==> src/rtl/timer_irq_ctrl.sv <==
// rtl/timer_irq_ctrl.sv - sticky W1C timer status, masked level IRQ with minimum low-time holdoff.
// Optional missed-event counters are built when TIMER_IRQ_MISS_CNT_EN is defined.
module timer_irq_ctrl #(
  parameter int HOLDOFF_CYCLES = 4,
  parameter int MISS_W         = 8
) (
  input  logic              clk,
  input  logic              rst,
  input  logic              i_cnt0_done,
  input  logic              i_cnt1_done,
  input  logic [1:0]        i_irq_en,
  input  logic              i_clr_valid,
  input  logic [1:0]        i_clr_mask,
  input  logic              i_miss_clr,
  output logic [1:0]        o_status,
  output logic [1:0]        o_pending,
  output logic              o_irq,
  output logic [MISS_W-1:0] o_miss_cnt0,
  output logic [MISS_W-1:0] o_miss_cnt1
);

  typedef enum logic [1:0] {
    IDLE    = 2'd0,
    ACTIVE  = 2'd1,
    HOLDOFF = 2'd2
  } state_t;

  localparam logic [7:0] HOLD_LOAD = (HOLDOFF_CYCLES > 0) ? 8'(HOLDOFF_CYCLES - 1) : 8'd0;

  state_t     state;
  logic [7:0] hold_cnt;
  logic       irq_q;
  logic [1:0] status_q;
  logic [1:0] done;
  logic [1:0] clr_bits;

  assign done     = {i_cnt1_done, i_cnt0_done};
  assign clr_bits = i_clr_valid ? i_clr_mask : 2'b00;

  // OR-ing the set term after the clear makes a simultaneous set win.
  always_ff @(posedge clk or posedge rst) begin
    if (rst) begin
      status_q <= 2'b00;
    end else begin
      status_q <= (status_q & ~clr_bits) | done;
    end
  end

  assign o_status  = status_q;
  assign o_pending = status_q & i_irq_en;

  always_ff @(posedge clk or posedge rst) begin
    if (rst) begin
      state    <= IDLE;
      hold_cnt <= 8'd0;
      irq_q    <= 1'b0;
    end else begin
      case (state)
        IDLE: begin
          if (|o_pending) begin
            state <= ACTIVE;
            irq_q <= 1'b1;
          end
        end
        ACTIVE: begin
          if (o_pending == 2'b00) begin
            irq_q <= 1'b0;
            if (HOLDOFF_CYCLES > 0) begin
              state    <= HOLDOFF;
              hold_cnt <= HOLD_LOAD;
            end else begin
              state <= IDLE;
            end
          end
        end
        HOLDOFF: begin
          // The count runs HOLD_LOAD..0, giving exactly HOLDOFF_CYCLES low cycles.
          if (hold_cnt == 8'd0) begin
            if (|o_pending) begin
              state <= ACTIVE;
              irq_q <= 1'b1;
            end else begin
              state <= IDLE;
            end
          end else begin
            hold_cnt <= hold_cnt - 8'd1;
          end
        end
        default: begin
          state <= IDLE;
          irq_q <= 1'b0;
        end
      endcase
    end
  end

  assign o_irq = irq_q;

`ifdef TIMER_IRQ_MISS_CNT_EN
  localparam logic [MISS_W-1:0] MISS_MAX = '1;

  logic [MISS_W-1:0] miss0_q;
  logic [MISS_W-1:0] miss1_q;
  logic [1:0]        miss_inc;

  // An event is lost only if its bit is already set and not being cleared now.
  assign miss_inc = done & status_q & ~clr_bits;

  always_ff @(posedge clk or posedge rst) begin
    if (rst) begin
      miss0_q <= '0;
      miss1_q <= '0;
    end else if (i_miss_clr) begin
      miss0_q <= '0;
      miss1_q <= '0;
    end else begin
      if (miss_inc[0] && (miss0_q != MISS_MAX)) miss0_q <= miss0_q + 1'b1;
      if (miss_inc[1] && (miss1_q != MISS_MAX)) miss1_q <= miss1_q + 1'b1;
    end
  end

  assign o_miss_cnt0 = miss0_q;
  assign o_miss_cnt1 = miss1_q;
`else
  logic unused_miss_clr;

  assign unused_miss_clr = i_miss_clr;
  assign o_miss_cnt0     = '0;
  assign o_miss_cnt1     = '0;
`endif

endmodule
==> config.mk <==
export PLATFORM = ihp-sg13g2
export DESIGN_NAME = timer_irq_ctrl
export DESIGN_NICKNAME = d
export VERILOG_FILES = /design/src/rtl/timer_irq_ctrl.sv
export SDC_FILE = /design/constraint.sdc
export NUM_CORES = 1
export LEC_CHECK = 0
export BUFFER_PORTS_ARGS = -buffer_cell sg13g2_buf_4
export CELL_PAD_IN_SITES_DETAIL_PLACEMENT = 1
export CELL_PAD_IN_SITES_GLOBAL_PLACEMENT = 1
export CORE_MARGIN = 22
export CORE_UTILIZATION = 31
export DETAILED_ROUTE_END_ITERATION = 8
export PLACE_DENSITY = 0.72
export SYNTH_ARGS = -nofsm -noshare
export SYNTH_HDL_FRONTEND = slang
export SYNTH_SLANG_ARGS = --single-unit
==> constraint.sdc <==
create_clock -name clk -period 0.82 [get_ports clk]
set_input_delay 0.041 -clock clk [delete_from_list [all_inputs] [get_ports clk]]
set_output_delay 0.041 -clock clk [all_outputs]
set_load 0.02 [all_outputs]
==> results of run 1 <==
power groups by stage:
stage	combinational [W]	clock (W)	sequential [W]
after floorplan	0.000233	0	0.00109
after global placement	0.000408	0	0.00107
after detailed placement	0.000419	0	0.00108
after CTS	0.000482	0.000213	0.00109
after global routing	0.000586	0.000232	0.00110
final	0.000535	0.000207	0.00108
repair_timing:
item	in CTS	in global routing
gates resized for setup	10	7
gates cloned	0	0
setup endpoints to repair	9	11
endpoints found under the hold margin	0	1
hold buffers	0	1
setup buffers	8	2
pin swaps	8	10
cell families (layout without fill, tap and decap cells):
logic type,after synthesis,count (layout),synth area share
buf+inv,19,47,0.105
compound gates,10,10,0.0830
flops,13,13,0.494
mux,3,3,0.0422
simple gates,38,38,0.270
other cells,1,16,0.00563
worst max path at each step:
| stage | from | endpoint | slack [ns] | cells past startpoint |
|---|---|---|---|---|
| global placement | hold_cnt[0] | hold_cnt[6] | -0.06 | 4 |
| CTS | hold_cnt[4] | state[0] | -0.1 | 4 |
| finish | hold_cnt[4] | state[0] | -0.09 | 4 |
| floorplan | hold_cnt[4] | state[0] | -0.05 | 4 |
| global route | hold_cnt[4] | state[0] | -0.13 | 4 |
| detailed placement | hold_cnt[0] | hold_cnt[4] | -0.06 | 4 |
metal layers:
layer	track usage	wire, um	share of wire	up-vias
Metal1	-	-	-	346
Metal4	0.000402	19	0.0061	0
Metal2	0.106	2010	0.65	285
Metal5	0	0	0	-
Metal3	0.0510	1070	0.35	4
cell usage in the layout (no fill, tap or decap), types with 2 or more instances in the layout:
master	count
buf_1	21
tielo	16
buf_4	13
dfrbpq_2	8
buf_2	7
o21ai_1	5
nor2_1	5
and2_1	5
dfrbpq_1	5
nor2_2	4
nand2_1	4
nand3_1	4
a21o_1	4
nor3_2	3
mux2_1	3
inv_1	3
nor2b_1	2
nand2b_1	2
nand2_2	2
buf_8	2
worst reg2reg max path: cells and delay by family (launching register included):
| family | cells | stage delay [ns] |
|---|---|---|
| flip-flops | 1 | 0.21 |
| AND/OR/NAND/NOR | 3 | 0.49 |
| AO/OA/AOI/OAI | 1 | 0.09 |
stage by stage:
stage	hold slack [ns]	std cells	worst slack, ns
2_1_floorplan	0.138	99	-0.0470
3_3_place_gp	0.206	115	-0.0558
3_5_place_dp	0.207	115	-0.0639
4_1_cts	0.00772	127	-0.0953
5_1_grt	0.00811	127	-0.126
6_report	0.0121	127	-0.0936
registers in the layout, indices dropped and copies added (netlist names):
register  cells
state         2
hold_cnt      8
o_status      2
o_irq         1
final cells by class:
cell class | count | area (um^2) | area share
Timing Repair Buffer | 41 | 441 | 0.243
Sequential cell | 13 | 651 | 0.359
Inverter | 2 | 10.9 | 0.00601
Multi-Input combinational cell | 51 | 561 | 0.309
Clock inverter | 1 | 5.44 | 0.00300
Tie cell | 16 | 116 | 0.0641
Clock buffer | 3 | 27.2 | 0.0150
==> summary.md, run 1 <==
| Metric | Value |
|---|---|
| Status | complete, but fails checks |
| Failing checks | setup timing |
| Worst-path fanout max | 3 |
| CTS Root Buffer Type | buf_2 |
| Well Taps | 0 |
| Placed Area | approximately 1600 um^2 |
| Placer Congestion | ~0.47 |
| Core Footprint | roughly 3900 um^2 |
| Port buffer count | 13 |
| Hold/Removal Path Class | in -> reg |
| Cell Rows | 16 |
| Hold Path Depth | 2 |
| TNS Setup | -0.481 ns |
| Synth Flop Type | dfrbpq_1 |
| Crit path launch type | flip-flop |
| Synth unique cells | 24 |
| PwrDens | about 1000 nW/um^2 |
| CTS H-tree lvls | 1 |
| Slew headroom | 0.934 |
| Sequential Power Share | 0.594 |
| Initial Utilization | 0.332 |
| GRT Residual Overflow | 0 |
| Layout area overhead | 40.5% |
| Post-route ant nets | 0 |
| Switch share | 0.254 |
| Vias in the first global route | between 700 and 800 |
| Hold_sp | i_cnt1_done |
| Max-fanout violation count | 0 |
| Sink of the worst hold path | o_status[1] |
| Clock Pin Slew Worst Setup and Hold Paths | about 0.080 ns |
| RSZ-0062 raised after global routing | yes |
| Synth warn | 1 |
| CTS tree | done |
| All-layer global routing usage | 0.0374 |
| Vias/cell | roughly 5 |
| Leakage | 127 nW |
| CP Data Arrival Time | slightly below 1 ns |
| Layout cell share with drive strength beyond 1 | 0.331 |
| Worst Path Buf+Inv | 0 |
| Final setup fails | 10 |
| Initial antenna violation count | 0 |
| Share of the synthesized area in the top cell type | 0.494 |
| Mean post-synth cell area | 15.4 um^2 |
| Final nets | between 100 and 150 |
| Achievable Freq | 1090 MHz |
| WS Path Type | reg -> reg |
| Die Y | roughly 110 um |
| Top Family by Delay on Critical Path | simple AND/OR/NAND/NOR gates |
| Detailed placement HPWL | 2370 um |
| CP Capture Type | flip-flop |
| Worst path max stage delay | approximately 0.26 ns |
| Die Wd | between 100 and 150 um |
| CTS Buf Count | 3 |
| First-pass GRT wire length | roughly 4800 um |
| Clock Power Share | 0.113 |
| Slowest cell on crit path | or4_2 |
| Period utilization | 1.11 |
| Clock Sinks | 13 |
| Final worst setup slack | -0.0936 ns |
| Latest clock arrival within the worst-skew pair | about 0.18 ns |
| R2R setup slack | -0.09 ns |
| Drt initial violations | 28 |
| Top cells by count, synth | 16 x buf_1, 13 x dfrbpq_1, 8 x nor2_1 |
| Peak VDD IR | between 3000 and 4000 uV |
| Setup skew after layout | approximately 0.0052 ns |
| Max-cap violation count | 0 |
| First-pass iteration count of the detailed router | 4 |
| Synth Instances | 84 |
| Fillers | between 200 and 300 |
| Drt total wl | slightly above 3000 um |
| Clock tree buffer depth | 2 |
| DRC | 0 |
| Fin crit period | 0.914 ns |
| Vias | 635 |
| Total Power | ~0.0018 W |
| CP required | just under 0.9 ns |
| Finished Core Util | 0.466 |
| Final slew viol count | 0 |
| Seq/Total Area, Yosys | 0.494 |
| Pint | roughly 0.0014 W |
| Die area | about 12000 um^2 |
| CP cell instances | or4_2, nand2b_2, o21ai_1, nor2b_1 |
| Sw Pwr | between 0.0004 and 0.0005 W |
| Gate power share | 0.293 |
| Mapped cell area | between 1000 and 1500 um^2 |
| Cell taking the most area after synthesis | dfrbpq_1 |
| Fin area | about 1800 um^2 |
| Worst r2r path cells | 4 |
| Pin count of the biggest net entering global routing | 9 |
| Synth Register Bits | 13 |
| Slew of the pin with the lowest slew margin | 0.167 ns |
| # diodes | 0 |
| Top Ports | 31 |
| Reg2reg start | hold_cnt[4] |
| Final hold violations | 0 |
| Wire per inst | ~24 um |
| FF-to-FF End | state[0] |
| Top-count cell post-synth | buf_1 |
| Area contributors post-synth | dfrbpq_1 49%, buf_1 9.0%, nor2_1 4.5% |
(Power assumes the default switching activity.)
==> run 2: changes to the inputs <==
--- a/config.mk
+++ b/config.mk
@@ -5,6 +5,7 @@
 export SDC_FILE = /design/constraint.sdc
 export NUM_CORES = 1
 export LEC_CHECK = 0
+export ABC_AREA = 1
 export BUFFER_PORTS_ARGS = -buffer_cell sg13g2_buf_4
 export CELL_PAD_IN_SITES_DETAIL_PLACEMENT = 1
 export CELL_PAD_IN_SITES_GLOBAL_PLACEMENT = 1
==> run 2 against run 1 <==
  * Critical path depth up 5
  * Hold slack better by 0.084 ns
  * Cell count up 11%
  * Largest power group unchanged
  * Area after synthesis up 6.2%
  * Count of clock-buffer cells in the layout unchanged
  * Combinational power down 78%
  * Worst setup slack worse by 0.16 ns
  * Die area up 3.7%
  * The flow still finishes with violations (setup timing)
  * Cell area down 0.20%
==> summary.md, run 2 <==
| Metric | Value |
|---|---|
| RSZ-0062 raised after global routing | yes |
| Cell Rows | 17 (+1) |
| Drt initial violations | 11 (-61%) |
| Mean post-synth cell area | 13.8 um^2 (-9.9%) |
| Max Used Layer | Metal4 |
| Clock Sinks | 13 (unchanged) |
| All-layer global routing usage | 0.0363 (-0.00111) |
| Fin crit period | 1.08 ns (+0.164 ns) |
| Clock Pin Slew Worst Setup and Hold Paths | 0.09 ns (about the same) |
| Layout area overhead | 32.1% |
| WS Path Type | reg -> reg |
| Final hold violations | 0 (unchanged) |
| CP cell instances | nor2_2, nand3_1, nor3_2, nand3_1, nand2_2, buf_2, nand2_2, nand2_1, nand2_2 |
| Pin count of the biggest net entering global routing | 8 (-1) |
| Most common library cell in the layout ignoring fill and taps | nand2_1 |
| Top cells by count, synth | 27 x nand2_1, 16 x buf_1, 13 x dfrbpq_1, 13 x nand3_1, 11 x inv_1 |
| Die area | 12200 um^2 (+3.7%) |
| Drt total wl | 3000 um (-3.5%) |
| Metal4 wire length | 19 um (unchanged) |
| Peak VDD IR | 3760 uV (+25%) |
| Period utilization | 1.31 (+0.200) |
| Post-route ant nets | 0 (unchanged) |
| First-pass iteration count of the detailed router | 4 (unchanged) |
| Die Y | 110 um (+1.8%) |
| Share of the synthesized area in the top cell type | 0.465 (-0.0288) |
| Fillers | 323 (+15%) |
| Wire per inst | 21.2 um (-13%) |
| Vias in the first global route | 716 (-1.6%) |
| Reg2reg start | hold_cnt[1] |
| Max-fanout violation count | 0 (unchanged) |
| Placed cell count | 129 (+12%) |
| Slew headroom | 0.925 (-0.00871) |
| Max FFs per register | 8 (unchanged) |
| Routed wl Metal3 | 1200 um (+11%) |
| Seq/Total Area, Yosys | 0.465 (-0.0288) |
| Final nets | 152 (+10%) |
| Latest clock arrival within the worst-skew pair | 0.18 ns (about the same) |
| Slowest cell on crit path | dfrbpq_2 |
| CTS Root Buffer Type | buf_2 |
| Initial Utilization | 0.322 (-0.00980) |
| Layout cell share with drive strength beyond 1 | 0.241 (-0.0896) |
| Failing checks | setup timing |
| Port buffer count | 13 (unchanged) |
| Worst r2r path cells | 9 (+5) |
| Total Power | 0.00115 W (-37%) |
| Mapped cell area | 1370 um^2 (+6.2%) |
| Final slew viol count | 0 (unchanged) |
| Most frequent cells in the layout | 23 x nand2_1, 21 x buf_1, 16 x tielo |
| Max-cap violation count | 0 (unchanged) |
| Cell taking the most area after synthesis | dfrbpq_1 |
| Top-count cell post-synth | nand2_1 |
| Slew of the pin with the lowest slew margin | 0.188 ns (+0.0219 ns) |
| PwrDens | 634 nW/um^2 (-37%) |
| # diodes | 0 (unchanged) |
| Detailed placement HPWL | 2360 um (-0.51%) |
| FF-to-FF End | hold_cnt[0] |
| Vias/cell | 4.73 (-5.4%) |
| Top Ports | 31 (unchanged) |
| Final worst setup slack | -0.257 ns (-0.164 ns) |
| Initial antenna violation count | 0 (unchanged) |
| Status | complete, but fails checks |
| CTS Buf Count | 3 (unchanged) |
| First-pass GRT wire length | 4770 um (-1.2%) |
| Cell mode on critical path | nand2_2 |
| Worst-path fanout max | 6 (+3) |
| Clock tree buffer depth | 2 (unchanged) |
| Placer Congestion | 0.503 (+6.4%) |
| Critical path capture point | hold_cnt[0] |
| Vias | 667 (+5.0%) |
| DRC | 0 (unchanged) |
| Post-route Metal2 wirelength | 1780 um (-11%) |
| Fin area | 1810 um^2 (-0.20%) |
| Achievable Freq | 928 MHz (-15%) |
| Synth unique cells | 18 (-25%) |
| R2R setup slack | -0.26 ns (-0.16 ns) |
| CP Capture Type | flip-flop |
| Final setup fails | 11 (+1) |
| Hold/Removal Path Class | in -> reg |
| Synth Instances | 99 (+18%) |
| Worst setup startpoint | hold_cnt[1] |
| Setup skew after layout | 0.00762 ns (+0.00238 ns) |
| Final cell count without fillers | 141 (+11%) |
| Placed Area | 1670 um^2 (+1.7%) |
| Well Taps | 0 (unchanged) |
| CTS tree | done |
| Synth warn | 1 (unchanged) |
| Crit path launch type | flip-flop |
| Synth Register Bits | 13 (unchanged) |
| CTS H-tree lvls | 1 (unchanged) |
| Die Wd | 110 um (+1.8%) |
| Worst path max stage delay | 0.21 ns (-0.05 ns) |
| Most flops, register | hold_cnt |
| Synth Flop Type | dfrbpq_1 |
| CP Data Arrival Time | 1.15 ns (+0.18 ns) |
| Core Footprint | 4260 um^2 (+9.4%) |
| GRT Residual Overflow | 0 (unchanged) |
| Leakage | 147 nW (+15%) |
| CP required | 0.89 ns (about the same) |
| Area contributors post-synth | dfrbpq_1 46%, nand2_1 14%, nand3_1 8.6% |
-- run 2: cell types whose count changed after synthesis, moves of 2 or more --
cell     before  now
o21ai_1       5    0
a21o_1        4    2
nor3_1        3    0
buf_8         0    2
nand3_1       4   13
inv_1         2   11
nand2_1       6   27
nand2_2       0    2
xnor2_1       0    3
and2_1        5    0
nor2b_1       2    0
mux2_1        3    0
nor2_1        8    2
-- run 2: kinds of logic (layout without fill, tap and decap cells) --
logic type / Yosys count / count (layout) / share of synthesized area
buffers and inverters: 29 / 56 / 0.163
xor gates and xnor gates: 4 / 4 / 0.0424
and+or+nand+nor: 49 / 49 / 0.299
AOI/OAI and AO/OA: 3 / 3 / 0.0252
DFF: 13 / 13 / 0.465
other: 1 / 16 / 0.00530
-- run 2: routing by layer --
layer / vias to the layer above / global-route usage
Metal1: 372 / -
Metal2: 291 / 0.103
Metal3: 4 / 0.0493
Metal4: 0 / 0
Metal5: - / 0
-- run 2: cell type report --
cell class | instances | area, um^2 | area share
flip-flops and latches | 13 | 642 | 0.355
clock inverters | 1 | 5.44 | 0.00301
clock buffers | 3 | 27.2 | 0.0150
multi-input cells | 56 | 517 | 0.286
inverters | 11 | 67.1 | 0.0371
tie cells | 16 | 116 | 0.0642
repair buffers | 41 | 434 | 0.240
-- run 2: worst max-delay path: cells and delay by family (launching register included) --
kind	cells	cell delay [ns]
buffers and inverters	1	0.09
AND/OR/NAND/NOR	8	0.66
flip-flops	1	0.21
-- run 2: metrics by stage --
stage | utilization | setup TNS, ns | setup slack, ns | hold WS, ns
global placement | 0.392 | -1.19 | -0.138 | 0.206
global route | 0.425 | -3.48 | -0.358 | 0.0777
finish | 0.425 | -2.51 | -0.257 | 0.0958
floorplan | - | -2.07 | -0.208 | 0.138
CTS | 0.411 | -1.83 | -0.195 | 0.00524
detailed placement | 0.392 | -1.54 | -0.176 | 0.204
-- run 2: worst min path at each step --
stage	from	to	depth (start not counted)
3_3_place_gp	i_cnt0_done	o_status[0]	2
5_1_grt	i_clr_mask[0]	o_status[0]	3
6_report	i_clr_mask[0]	o_status[0]	3
3_5_place_dp	i_cnt0_done	o_status[0]	2
2_1_floorplan	i_cnt0_done	o_status[0]	1
4_1_cts	i_cnt0_done	o_status[0]	2
-- run 2: what timing repair did --
item,CTS,global route
setup endpoints to repair,11,11
endpoints found under the hold margin,0,2
hold buffers,0,2
setup buffers,5,3
pin swaps,4,7
resized for setup,4,7
-- run 2: where the power goes --
group	internal, W	switching, W
Combinational	0.0000486	0.0000672
Clock	0.0000778	0.000144
Sequential	0.000808	0.00000159
==> run 3: changes to the inputs <==
--- a/config.mk
+++ b/config.mk
@@ -12,7 +12,8 @@
 export CORE_MARGIN = 22
 export CORE_UTILIZATION = 31
 export DETAILED_ROUTE_END_ITERATION = 8
-export PLACE_DENSITY = 0.72
+export PLACE_DENSITY = 0.81
+export RECOVER_POWER = 50
 export SYNTH_ARGS = -nofsm -noshare
 export SYNTH_HDL_FRONTEND = slang
 export SYNTH_SLANG_ARGS = --single-unit
==> run 3 against run 2 <==
  * The flow still finishes with violations (setup timing)
  * Critical path depth stayed put
  * Clock skew shrank 0.0067 ns
  * Hold slack got worse by 0.071 ns
  * Combinational power fell by 6%
  * Register-to-register slack gained 0.08 ns
  * Utilization is 1.4 points lower
  * Worst setup slack improved by 0.080 ns
  * Die area is the same
  * Critical endpoint is now hold_cnt[1]
  * First-iteration DRC count rose to 3.2 times the previous value
  * Flip-flop and latch count stayed put
==> summary.md, run 3 (synthesized netlist as in run 2, its figures left out) <==
| Metric | Value |
|---|---|
| Max-cap violation count | 0 (unchanged) |
| DRC | 0 (unchanged) |
| Status | complete, but fails checks |
| Slew headroom | 0.922 (-0.00318) |
| RSZ-0062 raised after global routing | yes |
| Vias/cell | 4.91 (+3.8%) |
| Reg2reg start | hold_cnt[0] |
| Leakage | 149 nW (+1.5%) |
| CTS H-tree lvls | 1 (unchanged) |
| Die Y | 110 um (unchanged) |
| Initial antenna violation count | 0 (unchanged) |
| Vias | 673 (+0.90%) |
| Die area | 12200 um^2 (unchanged) |
| Placer Congestion | 0.525 (+4.4%) |
| Most flops, register | hold_cnt |
| Final setup fails | 11 (unchanged) |
| Slew of the pin with the lowest slew margin | 0.196 ns (+0.00797 ns) |
| Fin area | 1750 um^2 (-3.2%) |
| Clock Sinks | 13 (unchanged) |
| CP Data Arrival Time | 1.06 ns (-0.09 ns) |
| Final worst setup slack | -0.177 ns (+0.0799 ns) |
| Most common library cell in the layout ignoring fill and taps | nand2_1 |
| Placed cell count | 130 (+0.78%) |
| TNS Setup | -1.77 ns (+0.743 ns) |
| Latest clock arrival within the worst-skew pair | 0.17 ns (about the same) |
| Clock tree buffer depth | 2 (unchanged) |
| Crit path launch type | flip-flop |
| Die Wd | 110 um (unchanged) |
| Period utilization | 1.22 (-0.0975) |
| # diodes | 0 (unchanged) |
| CP Capture Type | flip-flop |
| Placed Area | 1690 um^2 (+1.4%) |
| GRT Residual Overflow | 0 (unchanged) |
| Detailed placement HPWL | 2570 um (+8.8%) |
| Layout area overhead | 27.8% |
| Port buffer count | 13 (unchanged) |
| Well Taps | 0 (unchanged) |
| Final Hold Slack | 0.0252 ns (-0.0707 ns) |
| Final slew viol count | 0 (unchanged) |
| Core Footprint | 4260 um^2 (unchanged) |
| Achievable Freq | 1000 MHz (+8.0%) |
| Cell Rows | 17 (unchanged) |
| CTS Buf Count | 3 (unchanged) |
| Max-fanout violation count | 0 (unchanged) |
| CTS tree | done |
| Hold Path Depth | 2 (-1) |
| Vias in the first global route | 720 (+0.56%) |
| Final hold violations | 0 (unchanged) |
| Max FFs per register | 8 (unchanged) |
| Layout cell share with drive strength beyond 1 | 0.182 (-0.0587) |
| PwrDens | 641 nW/um^2 (+1.1%) |
| Hold/Removal Path Class | in -> reg |
| First-pass GRT wire length | 4640 um (-2.9%) |
| CTS Root Buffer Type | buf_2 |
| WS Path Type | reg -> reg |
| CP required | 0.88 ns (about the same) |
| FF-to-FF End | hold_cnt[1] |
| All-layer global routing usage | 0.0359 (-0.000425) |
| Setup skew after layout | 0.000866 ns (-0.00675 ns) |
| Sink of the worst hold path | o_status[1] |
| Initial Utilization | 0.322 (unchanged) |
| Fin crit period | 0.997 ns (-0.0799 ns) |
| Peak VDD IR | 5670 uV (+51%) |
| Wire per inst | 22.2 um (+4.4%) |
| Drt total wl | 3040 um (+1.5%) |
| Top Ports | 31 (unchanged) |
| Most frequent cells in the layout | 24 x nand2_1, 21 x buf_1, 16 x tielo |
| Final cell count without fillers | 137 (-2.8%) |
| Clock Pin Slew Worst Setup and Hold Paths | 0.07 ns (-0.02 ns) |
| Failing checks | setup timing |
| R2R setup slack | -0.18 ns (+0.08 ns) |
| Worst r2r path cells | 9 (unchanged) |
| Hold_sp | i_cnt1_done |
| Drt initial violations | 35 (+24) |
| Post-route ant nets | 0 (unchanged) |
| Total Power | 0.00112 W (-2.1%) |
| Final nets | 148 (-2.6%) |
| First-pass iteration count of the detailed router | 4 (unchanged) |
| Worst-path fanout max | 8 (+2) |
| Pin count of the biggest net entering global routing | 9 (+1) |
-- run 3: where the power goes --
group | switching (W) | internal, W
clock network | 0.000126 | 0.0000773
registers | 0.00000170 | 0.000809
logic | 0.0000674 | 0.0000412
total | 0.000195 | 0.000927
-- run 3: per-layer routing --
layer | routed length, um | vias up | global-route usage
Metal1 | - | 362 | -
Metal2 | 1760 | 305 | 0.0953
Metal3 | 1270 | 6 | 0.0537
Metal4 | 8 | 0 | 0
Metal5 | 0 | - | 0
-- run 3: cell type report --
class	count	area, um^2
Multi-Input combinational cell	56	513
Clock buffer	3	27.2
Tie cell	16	116
Inverter	11	59.9
Clock inverter	1	5.44
Fill cell	329	2510
Sequential cell	13	639
Timing Repair Buffer	37	390
-- run 3: repair_timing --
action | 4_1_cts | 5_1_grt
hold endpoints to repair | 0 | 1
setup buffers | 1 | 1
gates resized for setup | 1 | 2
endpoints found under the setup margin | 11 | 11
hold buffers | 0 | 1
-- run 3: critical path, cell delays in order, from the launching register on --
cell      delay [ns]
dfrbpq_2        0.20
nor2_2          0.07
nand3_1         0.11
nor3_2          0.10
nand3_1         0.11
nand2_2         0.07
buf_8           0.09
nand2_2         0.06
nand2_2         0.04
nand2_1         0.05
-- run 3: metrics by stage --
stage	setup WS (ns)	util
after floorplan	-0.208	-
after global placement	-0.0968	0.398
after detailed placement	-0.156	0.398
after CTS	-0.175	0.408
after global routing	-0.275	0.411
final	-0.177	0.411
-- run 3: worst max-delay path by stage --
stage	from	endpoint	slack (ns)	cells after the start
after global routing	hold_cnt[2]	hold_cnt[1]	-0.28	9
after global placement	hold_cnt[0]	state[0]	-0.1	8
after CTS	hold_cnt[0]	state[0]	-0.17	8
after floorplan	hold_cnt[0]	state[0]	-0.21	8
after detailed placement	hold_cnt[0]	hold_cnt[1]	-0.16	9
final	hold_cnt[0]	hold_cnt[1]	-0.18	9
